$ cat config.mk
export PLATFORM = asap7
export DESIGN_NAME = dram_arbiter
export DESIGN_NICKNAME = d
export VERILOG_FILES = /design/src/rtl/dram_arb_pkg.sv /design/src/rtl/rr_select.sv /design/src/rtl/dram_arbiter.sv
export SDC_FILE = /design/constraint.sdc
export NUM_CORES = 1
export LEC_CHECK = 0
export BUFFER_PORTS_ARGS = -buffer_cell BUFx2_ASAP7_75t_R
export CORE_UTILIZATION = 45
export CORNER = TC
export DETAILED_ROUTE_END_ITERATION = 12
export GPL_ROUTABILITY_DRIVEN = 0
export PLACE_DENSITY = 0.77
export RECOVER_POWER = 100
export SLEW_MARGIN = 40
export SYNTH_ARGS = -nofsm -noshare
export SYNTH_HDL_FRONTEND = slang
export SYNTH_SLANG_ARGS = --single-unit
$ cat constraint.sdc
# times in ps, capacitances in fF
create_clock -name i_clk -period 300 [get_ports i_clk]
set_clock_uncertainty 10 [all_clocks]
set_input_delay 30 -clock i_clk [delete_from_list [all_inputs] [get_ports i_clk]]
set_output_delay 30 -clock i_clk [all_outputs]
set_load 5 [all_outputs]
$ cat src/rtl/dram_arb_pkg.sv
// Shared definitions for the DRAM arbiter: state encoding, default widths,
// and a small width helper used by the arbiter and its selector.
package dram_arb_pkg;

    localparam int DEF_N_REQ  = 4;
    localparam int DEF_ADDR_W = 16;
    localparam int DEF_DATA_W = 8;
    localparam int DEF_RD_LAT = 1;

    // Read latency is limited to 1..3, so the wait counter needs 2 bits.
    localparam int WAIT_CNT_W = 2;

    typedef enum logic [1:0] {
        IDLE  = 2'd0,
        ISSUE = 2'd1,
        WAIT  = 2'd2,
        DONE  = 2'd3
    } arb_state_t;

    // Width of an index into n requesters (at least one bit).
    function automatic int idx_width(input int n);
        return (n > 1) ? $clog2(n) : 1;
    endfunction

endpackage

$ cat src/rtl/rr_select.sv
// Combinational round-robin selector: picks the first set request bit
// searching upward from ptr+1, wrapping modulo N_REQ.
module rr_select
    import dram_arb_pkg::*;
#(
    parameter int N_REQ = DEF_N_REQ,
    parameter int IDX_W = idx_width(DEF_N_REQ)
) (
    input  logic [N_REQ-1:0] req,
    input  logic [IDX_W-1:0] ptr,
    output logic [N_REQ-1:0] grant,
    output logic [IDX_W-1:0] index
);

    logic             found;
    logic [IDX_W-1:0] cand_idx;

    // Walk the candidates in priority order; the first requesting one wins.
    always_comb begin
        grant    = '0;
        index    = '0;
        found    = 1'b0;
        cand_idx = '0;
        for (int k = 1; k <= N_REQ; k++) begin
            cand_idx = IDX_W'((int'(ptr) + k) % N_REQ);
            if (!found && req[cand_idx]) begin
                found           = 1'b1;
                grant[cand_idx] = 1'b1;
                index           = cand_idx;
            end
        end
    end

endmodule

$ cat src/rtl/dram_arbiter.sv
// Round-robin arbiter sharing one single-port data RAM among the cores.
// One transaction at a time: latch the winner, issue one strobe cycle,
// wait out the read latency, then pulse the winner's acknowledge.
module dram_arbiter
    import dram_arb_pkg::*;
#(
    parameter int N_REQ  = DEF_N_REQ,
    parameter int ADDR_W = DEF_ADDR_W,
    parameter int DATA_W = DEF_DATA_W,
    parameter int RD_LAT = DEF_RD_LAT
) (
    input  logic                      i_clk,
    input  logic                      i_rst,
    input  logic [N_REQ-1:0]          i_req,
    input  logic [N_REQ-1:0]          i_we,
    input  logic [N_REQ*ADDR_W-1:0]   i_addr,
    input  logic [N_REQ*DATA_W-1:0]   i_wdata,
    output logic [N_REQ-1:0]          o_ack,
    output logic [DATA_W-1:0]         o_rdata,
    output logic [N_REQ-1:0]          o_grant,
    output logic [ADDR_W-1:0]         o_mem_addr,
    output logic [DATA_W-1:0]         o_mem_wdata,
    output logic                      o_mem_rden,
    output logic                      o_mem_wren,
    input  logic [DATA_W-1:0]         i_mem_q,
    output logic                      o_busy
);

    localparam int IDX_W = idx_width(N_REQ);
    localparam int CNT_W = WAIT_CNT_W;

    arb_state_t        state_reg, state_next;
    logic [IDX_W-1:0]  idx_reg,   idx_next;
    logic [N_REQ-1:0]  grant_reg, grant_next;
    logic              we_reg,    we_next;
    logic [ADDR_W-1:0] addr_reg,  addr_next;
    logic [DATA_W-1:0] wdata_reg, wdata_next;
    logic [CNT_W-1:0]  cnt_reg,   cnt_next;
    logic [DATA_W-1:0] rdata_reg, rdata_next;
    logic [IDX_W-1:0]  ptr_reg,   ptr_next;

    logic [N_REQ-1:0]  sel_grant;
    logic [IDX_W-1:0]  sel_index;

    logic [ADDR_W-1:0] addr_arr  [N_REQ];
    logic [DATA_W-1:0] wdata_arr [N_REQ];

    // Unpack the per-core address and write-data buses.
    generate
        for (genvar gi = 0; gi < N_REQ; gi++) begin : g_unpack
            assign addr_arr[gi]  = i_addr[gi*ADDR_W +: ADDR_W];
            assign wdata_arr[gi] = i_wdata[gi*DATA_W +: DATA_W];
        end
    endgenerate

    rr_select #(
        .N_REQ (N_REQ),
        .IDX_W (IDX_W)
    ) u_rr_select (
        .req   (i_req),
        .ptr   (ptr_reg),
        .grant (sel_grant),
        .index (sel_index)
    );

    // Next-state and latch logic for the transaction sequence.
    always_comb begin
        state_next = state_reg;
        idx_next   = idx_reg;
        grant_next = grant_reg;
        we_next    = we_reg;
        addr_next  = addr_reg;
        wdata_next = wdata_reg;
        cnt_next   = cnt_reg;
        rdata_next = rdata_reg;
        ptr_next   = ptr_reg;

        case (state_reg)
            IDLE: begin
                if (|i_req) begin
                    idx_next   = sel_index;
                    grant_next = sel_grant;
                    we_next    = i_we[sel_index];
                    addr_next  = addr_arr[sel_index];
                    wdata_next = wdata_arr[sel_index];
                    state_next = ISSUE;
                end
            end
            ISSUE: begin
                if (we_reg) begin
                    state_next = DONE;
                end else begin
                    cnt_next   = CNT_W'(RD_LAT - 1);
                    state_next = WAIT;
                end
            end
            WAIT: begin
                if (cnt_reg == '0) begin
                    rdata_next = i_mem_q;
                    state_next = DONE;
                end else begin
                    cnt_next = cnt_reg - 1'b1;
                end
            end
            DONE: begin
                // The winner becomes lowest priority for the next round.
                ptr_next   = idx_reg;
                grant_next = '0;
                state_next = IDLE;
            end
            default: begin
                state_next = IDLE;
            end
        endcase
    end

    // State and latch registers; reset aborts any transaction in flight.
    always_ff @(posedge i_clk) begin
        if (i_rst) begin
            state_reg <= IDLE;
            idx_reg   <= '0;
            grant_reg <= '0;
            we_reg    <= 1'b0;
            addr_reg  <= '0;
            wdata_reg <= '0;
            cnt_reg   <= '0;
            rdata_reg <= '0;
            ptr_reg   <= IDX_W'(N_REQ - 1);
        end else begin
            state_reg <= state_next;
            idx_reg   <= idx_next;
            grant_reg <= grant_next;
            we_reg    <= we_next;
            addr_reg  <= addr_next;
            wdata_reg <= wdata_next;
            cnt_reg   <= cnt_next;
            rdata_reg <= rdata_next;
            ptr_reg   <= ptr_next;
        end
    end

    // RAM strobes exist only in ISSUE; the ack is suppressed while reset
    // is asserted so an aborted transaction never completes.
    assign o_mem_addr  = addr_reg;
    assign o_mem_wdata = wdata_reg;
    assign o_mem_rden  = (state_reg == ISSUE) && !we_reg;
    assign o_mem_wren  = (state_reg == ISSUE) &&  we_reg;
    assign o_grant     = grant_reg;
    assign o_ack       = ((state_reg == DONE) && !i_rst) ? grant_reg : '0;
    assign o_rdata     = rdata_reg;
    assign o_busy      = (state_reg != IDLE);

endmodule

==> impl_results.html, run 1 <==
<table>
<tr><th>Metric</th><th>Value</th></tr>
<tr><th colspan="2">Run status</th></tr>
<tr><td>Outcome</td><td>finished, final reports clean</td></tr>
<tr><th colspan="2">Critical path</th></tr>
<tr><td>Worst reg2reg path depth</td><td>8</td></tr>
<tr><td>Start point of the critical path</td><td>ptr_reg[1]</td></tr>
<tr><td>Flop2flop setup slack</td><td>around 3.7 ps</td></tr>
<tr><td>Startpoint Class</td><td>flip-flop</td></tr>
<tr><td>Count of buffer and inverter cells on the critical path</td><td>3</td></tr>
<tr><td>Standard cell with the maximum stage delay on the critical path</td><td>DFFHQNx1</td></tr>
<tr><td>Origin of the critical flop-to-flop path</td><td>ptr_reg[1]</td></tr>
<tr><td>Reg-to-Reg End</td><td>o_mem_addr[14]</td></tr>
<tr><td>Crit. End Element</td><td>flip-flop</td></tr>
<tr><td>Data arrival time of the critical path</td><td>approximately 340 ps</td></tr>
<tr><td>Worst path most repeated cell</td><td>BUFx6f</td></tr>
<tr><td>Peak per-stage delay on the critical path</td><td>around 60 ps</td></tr>
<tr><td>Worst path cell trace</td><td>BUFx6f, INVx8, AO32x1, OR3x2, BUFx6f, AND2x4, AO21x1, AO222x2</td></tr>
<tr><td>Worst setup path end</td><td>o_mem_addr[14]</td></tr>
<tr><td>Delay-heaviest family, CP</td><td>compound AO/OA/AOI/OAI gates</td></tr>
<tr><td>Kind of critical path</td><td>reg -&gt; reg</td></tr>
<tr><td>Crit path max fanout</td><td>9</td></tr>
<tr><td>Crit path depth</td><td>8</td></tr>
<tr><td>Crit path required time</td><td>346 ps</td></tr>
<tr><th colspan="2">Synth</th></tr>
<tr><td>Adder-cell area share of the yosys netlist</td><td>0%</td></tr>
<tr><td>Count of unique library cells instantiated by Yosys</td><td>33</td></tr>
<tr><td>Sequential cell area fraction in the yosys report</td><td>between 20% and 30%</td></tr>
<tr><td>Total nets after synthesis</td><td>480</td></tr>
<tr><td>Avg Synthesized Cell Area</td><td>0.1225 sq um</td></tr>
<tr><td>Count of mapped cells out of synthesis</td><td>roughly 370</td></tr>
<tr><td>Post-synth ARST share</td><td>0%</td></tr>
<tr><td>Post-synthesis share of cell area spent on xor and xnor gates</td><td>0.3576%</td></tr>
<tr><td>Complex-gate fraction of the synthesized area</td><td>a little under two fifths</td></tr>
<tr><td>Primary flip-flop cell chosen by synthesis mapping</td><td>DFFHQNx1</td></tr>
<tr><td>Post-Syn Area</td><td>between 40 and 50 sq um</td></tr>
<tr><td>Synthesized flop and latch total</td><td>45</td></tr>
<tr><td>Synthesized-area fraction occupied by and/or/nand/nor cells</td><td>about 22%</td></tr>
<tr><td>Number of warnings reported in the yosys synthesis log</td><td>1</td></tr>
<tr><td>Dominant combinational cell family by area after synthesis</td><td>compound AO/OA/AOI/OAI gates</td></tr>
<tr><th colspan="2">CTS</th></tr>
<tr><td>CTS buffer count</td><td>5</td></tr>
<tr><td>Buffer cell driving the clock tree root</td><td>BUFx2</td></tr>
<tr><td>Number of levels the H-tree was split into</td><td>2</td></tr>
<tr><td>CTS tree</td><td>built</td></tr>
<tr><td>Clock transition at the registers of the reported paths</td><td>between 40 and 50 ps</td></tr>
<tr><td>Number of clock sinks</td><td>45</td></tr>
<tr><td>Latest clock arrival within the worst-skew pair</td><td>56 ps</td></tr>
<tr><td>Maximum count of clock buffers along a single path</td><td>2</td></tr>
<tr><th colspan="2">Cells and area</th></tr>
<tr><td>Max FFs per register</td><td>16</td></tr>
<tr><td>Non-filler cells, final</td><td>around 600</td></tr>
<tr><td>Count of antenna diodes in the layout</td><td>0</td></tr>
<tr><td>FF+latch area</td><td>roughly 13 sq um</td></tr>
<tr><td>Multi-input combinational cell area</td><td>around 27 sq um</td></tr>
<tr><td>Final instance area</td><td>roughly 60 sq um</td></tr>
<tr><td>Count of filler cells inserted in the layout</td><td>520</td></tr>
<tr><td>Proportion of layout cells with a drive suffix above 1</td><td>between 50% and 60%</td></tr>
<tr><td>Syn-to-layout area delta</td><td>34.43%</td></tr>
<tr><td>Final net count</td><td>about 660</td></tr>
<tr><th colspan="2">STA</th></tr>
<tr><td>Tcrit/Tclk final</td><td>98.78%</td></tr>
<tr><td>Number of pins with negative max-slew slack in the final report</td><td>0</td></tr>
<tr><td>Hold violation total from the final report</td><td>0</td></tr>
<tr><td>Fin Setup TNS</td><td>0 ps</td></tr>
<tr><td>Time the final worst path needs with I/O delays and setup</td><td>296.3 ps</td></tr>
<tr><td>Relative slew margins</td><td>65.00%</td></tr>
<tr><td>Finish-stage setup viols</td><td>0</td></tr>
<tr><td>Worst Max-Slew Pin Slew</td><td>112.0 ps</td></tr>
<tr><td>RSZ-0062 raised after global routing</td><td>yes</td></tr>
<tr><td>Max Freq</td><td>approximately 3400 MHz</td></tr>
<tr><th colspan="2">Routing</th></tr>
<tr><td>Count of unresolved DRC violations after routing</td><td>0</td></tr>
<tr><td>Antenna Nets Post-Route</td><td>0</td></tr>
<tr><td>Detailed-route wire length per cell</td><td>~1.8 um</td></tr>
<tr><td>First drt pass iteration count</td><td>4</td></tr>
<tr><td>Routed Wire Length</td><td>between 1 and 1.5 mm</td></tr>
<tr><td>Number of design-rule violations left by the first detailed-router iteration</td><td>74</td></tr>
<tr><td>Number of vias after detailed routing</td><td>about 4000</td></tr>
<tr><td>Routed vias/inst</td><td>6.537</td></tr>
<tr><th colspan="2">Global route</th></tr>
<tr><td>Pin count of the biggest net entering global routing</td><td>22</td></tr>
<tr><td>Gr ovfl total</td><td>0</td></tr>
<tr><td>Global Route Usage Sum</td><td>a little under a tenth</td></tr>
<tr><td>Number of global-route vias before repair</td><td>between 4000 and 5000</td></tr>
<tr><td>Global-route wire length before repair</td><td>1.783 mm</td></tr>
<tr><th colspan="2">Floorplan</th></tr>
<tr><td>Die Span X</td><td>between 10 and 15 um</td></tr>
<tr><td>I/O pins</td><td>around 160</td></tr>
<tr><td>Die extent in y</td><td>11.98 um</td></tr>
<tr><td>Initial core utilization</td><td>a little under half</td></tr>
<tr><td>Std cell rows</td><td>36</td></tr>
<tr><td>Total die area</td><td>~140 sq um</td></tr>
<tr><td>Std-Cell Core Area</td><td>slightly below 100 sq um</td></tr>
<tr><th colspan="2">Worst hold path</th></tr>
<tr><td>Worst min path class</td><td>in -&gt; reg</td></tr>
<tr><th colspan="2">Pwr</th></tr>
<tr><td>Worst ir drop on vdd</td><td>between 0.005 and 0.006 V</td></tr>
<tr><td>Power density normalized to cell area</td><td>16670 nW/um^2</td></tr>
<tr><td>Leakage</td><td>around 53 nW</td></tr>
<tr><th colspan="2">Placement</th></tr>
<tr><td>Buffers added on ports</td><td>about 160</td></tr>
<tr><td>Placement-stage cell area</td><td>just under 60 sq um</td></tr>
<tr><td>Half-perimeter wire length after detailed placement</td><td>roughly 890 um</td></tr>
<tr><td>Number of cells in the design after placement</td><td>between 500 and 600</td></tr>
<tr><th colspan="2">Flow run</th></tr>
<tr><td>Max_cap viols</td><td>0</td></tr>
</table>
-- tightest hold or removal path: cells and delay by family --
kind / cells / cell delay [ps]
compound gates: 2 / 46
buf+inv: 1 / 15
-- power breakdown --
group	switching (W)	internal (W)
logic	0.000318	0.000297
registers	0.0000266	0.000282
clock network	0.0000551	0.0000264
total	0.000400	0.000605
-- final cells by class --
cell class / count / share of cell area (%)
Clock buffer: 7 / 0.9190
Inverter: 52 / 3.942
Multi-Input combinational cell: 240 / 44.09
Sequential cell: 45 / 21.77
Tap cell: 72 / 3.482
Timing Repair Buffer: 200 / 25.80
-- per-stage QoR --
step / setup WS [ps] / util [%] / hold slack [ps] / power [W]
2_1_floorplan: -4.348 / - / 38.80 / 0.0007935
3_3_place_gp: 6.016 / 60.43 / 50.49 / 0.0009155
3_5_place_dp: 2.560 / 60.43 / 51.11 / 0.0009210
4_1_cts: 0.3911 / 61.91 / 2.922 / 0.0009996
5_1_grt: -3.443 / 62.42 / 0.6813 / 0.001042
6_report: 3.666 / 62.42 / 4.480 / 0.001005
-- placed cells by master, fill, tap and decap left out, types with 2 or more instances in the layout --
| cell type | netlist | layout |
|---|---|---|
| BUFx3 | 3 | 21 |
| AO21x1 | 52 | 52 |
| OR3x1 | 8 | 7 |
| NOR2x1 | 19 | 19 |
| OA21x2 | 21 | 21 |
| AOI21x1 | 3 | 3 |
| OA22x2 | 2 | 2 |
| OA211x2 | 28 | 28 |
| NAND2x1 | 11 | 11 |
| AND3x1 | 38 | 38 |
| BUFx4f | 1 | 2 |
| INVx1 | 51 | 51 |
| AO222x2 | 9 | 9 |
| AO22x1 | 2 | 2 |
| BUFx6f | 1 | 6 |
| DFFHQNx1 | 45 | 45 |
| AO211x2 | 16 | 16 |
| AND2x2 | 11 | 10 |
| AND2x4 | 9 | 10 |
| BUFx2 | 21 | 177 |
-- routing by layer --
layer / wire length [um] / global-route usage [%]
M2: 385 / 17.66
M3: 519 / 18.44
M4: 108 / 3.584
M5: 103 / 5.499
M6: 0 / 0
M7: 0 / 0
-- logic make-up (layout without fill, tap and decap cells) --
kind of cell    count (synthesis)  in the layout
xor+xnor                        1              1
flops                          45             45
buf+inv                        81            259
simple gates                  103            103
compound gates                136            136
-- repair_timing --
item	in CTS	in global routing
endpoints found under the setup margin	0	19
endpoints found under the hold margin	14	0
setup buffers	0	2
hold buffers	12	0
resized for setup	0	7
-- worst min path at each step --
stage	startpoint	end	slack, ps	depth (start not counted)
final	i_wdata[23]	o_mem_wdata[7]	4	3
after global routing	i_wdata[23]	o_mem_wdata[7]	0.7	3
after CTS	i_wdata[23]	o_mem_wdata[7]	3	3
after detailed placement	i_rst	o_grant[3]	51	2
after global placement	i_rst	state_reg[0]	50	2
after floorplan	i_req[3]	o_grant[3]	39	3
-- cell usage after synthesis (all sizes together), types with 8 or more instances --
library cell / n / area, sq um
NAND2: 12 / 1.108
OA211: 28 / 3.266
AO21: 52 / 4.549
OR3: 8 / 0.6998
BUF: 29 / 2.843
INV: 52 / 2.377
NOR2: 19 / 1.662
DFFHQN: 45 / 13.12
AND3: 39 / 3.426
OA21: 21 / 2.143
AO211: 16 / 3.732
AO222: 9 / 1.575
AND2: 20 / 2.274
(Power assumes the default switching activity.)
==> run 2: changes to the inputs <==
--- a/config.mk
+++ b/config.mk
@@ -12,6 +12,7 @@
 export GPL_ROUTABILITY_DRIVEN = 0
 export PLACE_DENSITY = 0.77
 export RECOVER_POWER = 100
+export SETUP_SLACK_MARGIN = 10.0
 export SLEW_MARGIN = 40
 export SYNTH_ARGS = -nofsm -noshare
 export SYNTH_HDL_FRONTEND = slang
==> impl_results.html, run 2 (same netlist as run 1, synthesis figures left out) <==
<table>
<tr><th>Metric</th><th>Value</th></tr>
<tr><th colspan="2">Run status</th></tr>
<tr><td>Outcome</td><td>finished, final reports clean</td></tr>
<tr><th colspan="2">Global route</th></tr>
<tr><td>Gr busiest metal</td><td>M2</td></tr>
<tr><td>Global-route wire length before repair</td><td>1.822 mm (+2.2%)</td></tr>
<tr><td>Number of global-route vias before repair</td><td>4143 (+0.56%)</td></tr>
<tr><td>M3 track demand over resource</td><td>17.86% (-0.58 points)</td></tr>
<tr><td>Gr ovfl total</td><td>0 (unchanged)</td></tr>
<tr><td>Global-route track usage on M2</td><td>19.30% (+1.6 points)</td></tr>
<tr><td>Global Route M4 Usage</td><td>3.095% (-0.49 points)</td></tr>
<tr><td>Pin count of the biggest net entering global routing</td><td>34 (+55%)</td></tr>
<tr><td>Global Route Usage Sum</td><td>9.462% (+0.24 points)</td></tr>
<tr><th colspan="2">Critical path</th></tr>
<tr><td>Kind of critical path</td><td>reg -&gt; reg</td></tr>
<tr><td>Startpoint Class</td><td>flip-flop</td></tr>
<tr><td>Data arrival time of the critical path</td><td>344 ps (+2 ps)</td></tr>
<tr><td>Start point of the critical path</td><td>ptr_reg[1]</td></tr>
<tr><td>Origin of the critical flop-to-flop path</td><td>ptr_reg[1]</td></tr>
<tr><td>Crit. End Element</td><td>flip-flop</td></tr>
<tr><td>Crit path required time</td><td>349 ps (+3 ps)</td></tr>
<tr><td>Crit path max fanout</td><td>6 (-3)</td></tr>
<tr><th colspan="2">Placement</th></tr>
<tr><td>Number of cells in the design after placement</td><td>595 (+0.17%)</td></tr>
<tr><td>Pre-CTS setup slack</td><td>2.832 ps (+0.2723 ps)</td></tr>
<tr><td>Placement-stage cell area</td><td>58.71 sq um (+0.60%)</td></tr>
<tr><td>Buffers added on ports</td><td>156 (unchanged)</td></tr>
<tr><td>Half-perimeter wire length after detailed placement</td><td>909.6 um (+2.0%)</td></tr>
<tr><th colspan="2">Routing</th></tr>
<tr><td>Routed vias/inst</td><td>6.637 (+1.5%)</td></tr>
<tr><td>Count of unresolved DRC violations after routing</td><td>0 (unchanged)</td></tr>
<tr><td>First drt pass iteration count</td><td>4 (unchanged)</td></tr>
<tr><td>M2 Wirelength</td><td>400 um (+3.9%)</td></tr>
<tr><td>Number of vias after detailed routing</td><td>4108 (+2.0%)</td></tr>
<tr><td>Number of design-rule violations left by the first detailed-router iteration</td><td>59 (-20%)</td></tr>
<tr><td>WL M3</td><td>516 um (-0.58%)</td></tr>
<tr><td>Routed Wire Length</td><td>1.142 mm (+2.2%)</td></tr>
<tr><td>Total M4 wirelength after detailed routing</td><td>106 um (-1.9%)</td></tr>
<tr><td>Detailed-route wire length per cell</td><td>1.845 um (+1.7%)</td></tr>
<tr><td>Antenna Nets Post-Route</td><td>0 (unchanged)</td></tr>
<tr><th colspan="2">Floorplan</th></tr>
<tr><td>Std cell rows</td><td>36 (unchanged)</td></tr>
<tr><td>Die Span X</td><td>11.98 um (unchanged)</td></tr>
<tr><td>Std-Cell Core Area</td><td>96.58 sq um (unchanged)</td></tr>
<tr><td>Initial core utilization</td><td>46.44% (unchanged)</td></tr>
<tr><td>Die extent in y</td><td>11.98 um (unchanged)</td></tr>
<tr><td>I/O pins</td><td>157 (unchanged)</td></tr>
<tr><td>Total die area</td><td>143.6 sq um (unchanged)</td></tr>
<tr><th colspan="2">STA</th></tr>
<tr><td>Hold violation total from the final report</td><td>0 (unchanged)</td></tr>
<tr><td>Tcrit/Tclk final</td><td>98.41% (-0.37 points)</td></tr>
<tr><td>Time the final worst path needs with I/O delays and setup</td><td>295.2 ps (-1.112 ps)</td></tr>
<tr><td>RSZ-0062 raised after global routing</td><td>yes</td></tr>
<tr><td>Max Freq</td><td>3387 MHz (+0.38%)</td></tr>
<tr><td>Relative slew margins</td><td>60.73% (-4.3 points)</td></tr>
<tr><td>Finish-stage setup viols</td><td>0 (unchanged)</td></tr>
<tr><td>Number of pins with negative max-slew slack in the final report</td><td>0 (unchanged)</td></tr>
<tr><td>Worst Max-Slew Pin Slew</td><td>125.7 ps (+13.68 ps)</td></tr>
<tr><td>Slack of the critical path</td><td>4.778 ps (+1.112 ps)</td></tr>
<tr><td>Worst hold slack</td><td>3.042 ps (-1.438 ps)</td></tr>
<tr><th colspan="2">Cells and area</th></tr>
<tr><td>Proportion of layout cells with a drive suffix above 1</td><td>58.14% (+1.1 points)</td></tr>
<tr><td>Fraction of the core area covered by cells at the end of the flow</td><td>63.86% (+1.4 points)</td></tr>
<tr><td>Final net count</td><td>660 (+0.30%)</td></tr>
<tr><td>Syn-to-layout area delta</td><td>37.52%</td></tr>
<tr><td>Count of antenna diodes in the layout</td><td>0 (unchanged)</td></tr>
<tr><td>Non-filler cells, final</td><td>619 (+0.49%)</td></tr>
<tr><td>Most common cell after layout, fill and taps aside</td><td>BUFx2</td></tr>
<tr><td>Max FFs per register</td><td>16 (unchanged)</td></tr>
<tr><td>Most frequent cells in the layout</td><td>172 x BUFx2, 51 x AO21x1, 50 x INVx1</td></tr>
<tr><td>Final instance area</td><td>61.67 sq um (+2.3%)</td></tr>
<tr><th colspan="2">CTS</th></tr>
<tr><td>CTS tree</td><td>built</td></tr>
<tr><td>Number of clock sinks</td><td>45 (unchanged)</td></tr>
<tr><td>Latest clock arrival within the worst-skew pair</td><td>58 ps (+2 ps)</td></tr>
<tr><td>CTS buffer count</td><td>5 (unchanged)</td></tr>
<tr><td>Buffer cell driving the clock tree root</td><td>BUFx2</td></tr>
<tr><td>Number of levels the H-tree was split into</td><td>2 (unchanged)</td></tr>
<tr><td>Clock transition at the registers of the reported paths</td><td>43 ps (+3 ps)</td></tr>
<tr><td>Maximum count of clock buffers along a single path</td><td>2 (unchanged)</td></tr>
<tr><th colspan="2">Pwr</th></tr>
<tr><td>Power density normalized to cell area</td><td>17470 nW/um^2 (+4.8%)</td></tr>
<tr><td>Leakage</td><td>55.53 nW (+4.9%)</td></tr>
<tr><td>Worst ir drop on vdd</td><td>0.006513 V (+11%)</td></tr>
<tr><th colspan="2">Worst hold path</th></tr>
<tr><td>Worst min path class</td><td>in -&gt; reg</td></tr>
<tr><td>Startpoint of the worst hold path</td><td>i_wdata[23]</td></tr>
<tr><th colspan="2">Flow run</th></tr>
<tr><td>Max_cap viols</td><td>0 (unchanged)</td></tr>
</table>
==> run 2: cell type report <==
class                      count  area, sq um
fill                         537        34.90
multi-input combinational    240        26.74
timing repair buffer         202        16.11
sequential                    45        13.12
inverter                      52        2.391
tap                           72        2.100
clock buffer                   8        1.210
==> run 2: worst paths after layout <==
| path | to | slack (ps) | depth (start not counted) |
|---|---|---|---|
| setup / recovery | o_mem_addr[15] | 5 | 8 |
| hold / removal | o_mem_wdata[7] | 3 | 3 |
| setup reg to reg | o_mem_addr[15] | 5 | 8 |
| hold reg to reg | ptr_reg[0] | 52 | 2 |
==> run 2: per-layer routing <==
metal / share of wire [%] / vias up
M1: - / 1644
M2: 35 / 2095
M3: 45 / 272
M4: 9.3 / 97
M5: 10 / 0
M6: 0 / 0
M7: 0 / -
==> run 2: timing repair <==
action | CTS | global route
hold buffers | 8 | 6
cloned | 0 | 1
pin swaps | 0 | 12
resized for setup | 4 | 14
setup endpoints to repair | 20 | 25
hold endpoints to repair | 8 | 6
setup buffers | 0 | 1
==> run 2: worst max-delay path, cell delays in order (launching register included) <==
cell	delay [ps]
DFFHQNx1	65
BUFx6f	26
INVx8	7
AO32x1	31
OR3x2	43
BUFx3	29
AND2x2	22
AO21x1	22
AO222x2	43
==> run 2: through the flow <==
stage          TNS, ps   power, W
4_1_cts              0   0.001062
6_report             0   0.001077
3_5_place_dp         0  0.0009269
5_1_grt         -1.500   0.001111
2_1_floorplan   -39.05  0.0007946
3_3_place_gp         0  0.0009223
==> run 2: report_power, final <==
group / total [W] / internal (W) / leakage, nW / switching (W)
registers: 0.000309 / 0.000281 / 10.1 / 0.0000278
logic: 0.000631 / 0.000308 / 43.8 / 0.000323
clock network: 0.000138 / 0.0000778 / 1.67 / 0.0000598
==> run 3: changes to the inputs <==
==> constraint.sdc (replaced) <==
# times in ps, capacitances in fF
create_clock -name i_clk -period 300 [get_ports i_clk]
set_clock_uncertainty 10 [all_clocks]
set_input_delay 60 -clock i_clk [delete_from_list [all_inputs] [get_ports i_clk]]
set_output_delay 60 -clock i_clk [all_outputs]
set_load 5 [all_outputs]
==> impl_results.html, run 3 (same netlist as run 1, synthesis figures left out) <==
<table>
<tr><th>Metric</th><th>Value</th></tr>
<tr><th colspan="2">STA</th></tr>
<tr><td>Relative slew margins</td><td>74.40% (+14 points)</td></tr>
<tr><td>Time the final worst path needs with I/O delays and setup</td><td>300.2 ps (+4.952 ps)</td></tr>
<tr><td>Max Freq</td><td>3331 MHz (-1.6%)</td></tr>
<tr><td>Tcrit/Tclk final</td><td>100.1% (+1.7 points)</td></tr>
<tr><td>Number of pins with negative max-slew slack in the final report</td><td>0 (unchanged)</td></tr>
<tr><td>Slack of the critical path</td><td>-0.1743 ps (-4.952 ps)</td></tr>
<tr><td>RSZ-0062 raised after global routing</td><td>yes</td></tr>
<tr><td>Finish-stage setup viols</td><td>1 (+1)</td></tr>
<tr><td>Hold violation total from the final report</td><td>0 (unchanged)</td></tr>
<tr><td>Worst Max-Slew Pin Slew</td><td>81.93 ps (-43.75 ps)</td></tr>
<tr><td>Worst hold slack</td><td>17.74 ps (+14.70 ps)</td></tr>
<tr><th colspan="2">Global route</th></tr>
<tr><td>Number of global-route vias before repair</td><td>4070 (-1.8%)</td></tr>
<tr><td>Global-route wire length before repair</td><td>1.824 mm (+0.11%)</td></tr>
<tr><td>Pin count of the biggest net entering global routing</td><td>23 (-32%)</td></tr>
<tr><td>Global Route Usage Sum</td><td>9.391% (-0.071 points)</td></tr>
<tr><td>Gr ovfl total</td><td>0 (unchanged)</td></tr>
<tr><th colspan="2">Placement</th></tr>
<tr><td>Half-perimeter wire length after detailed placement</td><td>904.1 um (-0.60%)</td></tr>
<tr><td>Placement-stage cell area</td><td>59.12 sq um (+0.70%)</td></tr>
<tr><td>Buffers added on ports</td><td>156 (unchanged)</td></tr>
<tr><td>Pre-CTS setup slack</td><td>-23.98 ps (-26.81 ps)</td></tr>
<tr><th colspan="2">Critical path</th></tr>
<tr><td>Startpoint Class</td><td>flip-flop</td></tr>
<tr><td>Worst reg2reg path depth</td><td>7 (-1)</td></tr>
<tr><td>Start point of the critical path</td><td>state_reg[0]</td></tr>
<tr><td>Peak per-stage delay on the critical path</td><td>66 ps (+2 ps)</td></tr>
<tr><td>Worst path cell trace</td><td>BUFx6f, OR3x2, NOR2x1, BUFx3</td></tr>
<tr><td>Kind of critical path</td><td>reg -&gt; out</td></tr>
<tr><td>Data arrival time of the critical path</td><td>230 ps (-114 ps)</td></tr>
<tr><td>Crit path required time</td><td>230 ps (-119 ps)</td></tr>
<tr><td>Origin of the critical flop-to-flop path</td><td>ptr_reg[1]</td></tr>
<tr><td>Flop2flop setup slack</td><td>0.8 ps (-4 ps)</td></tr>
<tr><td>Standard cell with the maximum stage delay on the critical path</td><td>DFFHQNx1</td></tr>
<tr><td>Crit path max fanout</td><td>4 (-2)</td></tr>
<tr><td>Crit. End Element</td><td>output port</td></tr>
<tr><th colspan="2">Floorplan</th></tr>
<tr><td>Initial core utilization</td><td>46.44% (unchanged)</td></tr>
<tr><td>Std cell rows</td><td>36 (unchanged)</td></tr>
<tr><td>I/O pins</td><td>157 (unchanged)</td></tr>
<tr><td>Total die area</td><td>143.6 sq um (unchanged)</td></tr>
<tr><td>Die extent in y</td><td>11.98 um (unchanged)</td></tr>
<tr><td>Die Span X</td><td>11.98 um (unchanged)</td></tr>
<tr><td>Std-Cell Core Area</td><td>96.58 sq um (unchanged)</td></tr>
<tr><th colspan="2">Run status</th></tr>
<tr><td>Outcome</td><td>complete, but fails checks</td></tr>
<tr><td>Violations in the final reports</td><td>setup timing</td></tr>
<tr><th colspan="2">Cells and area</th></tr>
<tr><td>Count of filler cells inserted in the layout</td><td>554 (+3.2%)</td></tr>
<tr><td>Final net count</td><td>657 (-0.45%)</td></tr>
<tr><td>Proportion of layout cells with a drive suffix above 1</td><td>57.72% (-0.41 points)</td></tr>
<tr><td>Max FFs per register</td><td>16 (unchanged)</td></tr>
<tr><td>Most common cell after layout, fill and taps aside</td><td>BUFx2</td></tr>
<tr><td>Final instance area</td><td>61.59 sq um (-0.14%)</td></tr>
<tr><td>Syn-to-layout area delta</td><td>37.32%</td></tr>
<tr><td>Most frequent cells in the layout</td><td>157 x BUFx2, 51 x AO21x1, 50 x INVx1</td></tr>
<tr><td>Count of antenna diodes in the layout</td><td>0 (unchanged)</td></tr>
<tr><th colspan="2">CTS</th></tr>
<tr><td>Latest clock arrival within the worst-skew pair</td><td>56 ps (-2 ps)</td></tr>
<tr><td>Buffer cell driving the clock tree root</td><td>BUFx2</td></tr>
<tr><td>Number of hold buffers added after CTS</td><td>0 (-8)</td></tr>
<tr><td>Number of clock sinks</td><td>45 (unchanged)</td></tr>
<tr><td>Clock transition at the registers of the reported paths</td><td>44 ps (about the same)</td></tr>
<tr><td>CTS tree</td><td>built</td></tr>
<tr><td>Maximum count of clock buffers along a single path</td><td>2 (unchanged)</td></tr>
<tr><td>Number of levels the H-tree was split into</td><td>2 (unchanged)</td></tr>
<tr><td>CTS buffer count</td><td>5 (unchanged)</td></tr>
<tr><th colspan="2">Routing</th></tr>
<tr><td>Number of design-rule violations left by the first detailed-router iteration</td><td>55 (-6.8%)</td></tr>
<tr><td>M2 Wirelength</td><td>410 um (+2.5%)</td></tr>
<tr><td>Routed vias/inst</td><td>6.555 (-1.2%)</td></tr>
<tr><td>Routed Wire Length</td><td>1.152 mm (+0.88%)</td></tr>
<tr><td>Highest metal layer with signal wires</td><td>M5</td></tr>
<tr><td>First drt pass iteration count</td><td>3 (-1)</td></tr>
<tr><td>Detailed-route wire length per cell</td><td>1.870 um (+1.4%)</td></tr>
<tr><td>WL M3</td><td>537 um (+4.1%)</td></tr>
<tr><td>Antenna Nets Post-Route</td><td>0 (unchanged)</td></tr>
<tr><td>Total M4 wirelength after detailed routing</td><td>105 um (-0.94%)</td></tr>
<tr><td>Number of vias after detailed routing</td><td>4038 (-1.7%)</td></tr>
<tr><td>Count of unresolved DRC violations after routing</td><td>0 (unchanged)</td></tr>
<tr><th colspan="2">Pwr</th></tr>
<tr><td>Switching fraction of total power</td><td>39.16% (+1.1 points)</td></tr>
<tr><td>Share of total power in combinational logic</td><td>61.5% (+3.0 points)</td></tr>
<tr><td>Leakage</td><td>55.83 nW (+0.55%)</td></tr>
<tr><td>Part of the total power dissipated in sequential elements</td><td>29.2% (+0.5 points)</td></tr>
<tr><td>Power density normalized to cell area</td><td>17170 nW/um^2 (-1.7%)</td></tr>
<tr><td>Clk network pwr share</td><td>9.3% (-3.5 points)</td></tr>
<tr><td>Switching power</td><td>0.0004141 W (+0.97%)</td></tr>
<tr><td>Power Internal</td><td>0.0006434 W (-3.6%)</td></tr>
<tr><td>Worst ir drop on vdd</td><td>0.006186 V (-5.0%)</td></tr>
<tr><th colspan="2">Worst hold path</th></tr>
<tr><td>Startpoint of the worst hold path</td><td>i_mem_q[3]</td></tr>
<tr><td>Worst min path class</td><td>in -&gt; reg</td></tr>
<tr><td>Worst Hold Path Cells</td><td>2 (-1)</td></tr>
<tr><th colspan="2">Flow run</th></tr>
<tr><td>Max_cap viols</td><td>0 (unchanged)</td></tr>
</table>
-- run 3: final cells by class --
type | count | area [sq um] | area share [%]
Clock buffer | 7 | 0.6853 | 1.113
Clock inverter | 1 | 0.1021 | 0.1657
Multi-Input combinational cell | 240 | 26.74 | 43.42
Tap cell | 72 | 2.100 | 3.409
Sequential cell | 45 | 13.12 | 21.31
Timing Repair Buffer | 199 | 16.45 | 26.70
Inverter | 52 | 2.391 | 3.883
-- run 3: final timing paths --
path	to
max	o_ack[3]
min	o_rdata[3]
max reg2reg	o_mem_wdata[2]
min reg2reg	ptr_reg[1]
-- run 3: power groups by stage --
stage,Sequential [W],Combinational [W],Clock (W)
after floorplan,0.000314,0.000481,0
after global placement,0.000317,0.000606,0
after detailed placement,0.000317,0.000612,0
after CTS,0.000309,0.000635,0.0000997
after global routing,0.000311,0.000678,0.000104
final,0.000309,0.000650,0.0000989
-- run 3: through the flow --
stage               util (%)  TNS (ps)  cells   power, W
finish                 63.77   -0.1743    616   0.001058
global route           63.77    -67.83    616   0.001093
floorplan                  -    -39.05    366  0.0007948
detailed placement     61.22    -473.1    597  0.0009289
global placement       61.22    -398.6    597  0.0009232
CTS                    62.94         0    611   0.001043
-- run 3: critical path, delay by kind of cell (launching register included) --
| kind | cells | cell delay (ps) |
|---|---|---|
| buffers and inverters | 2 | 50 |
| DFF | 1 | 66 |
| and+or+nand+nor | 2 | 56 |
-- run 3: metal layers --
layer  vias up  track usage (%)
M7           -                0
M4          99            3.448
M1        1638                -
M2        2043            18.62
M6           0                0
M5           0            5.051
M3         258            18.84
-- run 3: repair_timing --
action	CTS	global route
cloned	1	2
setup buffers	5	3
gates resized for setup	13	15
pin swaps	1	15
setup endpoints to repair	21	31
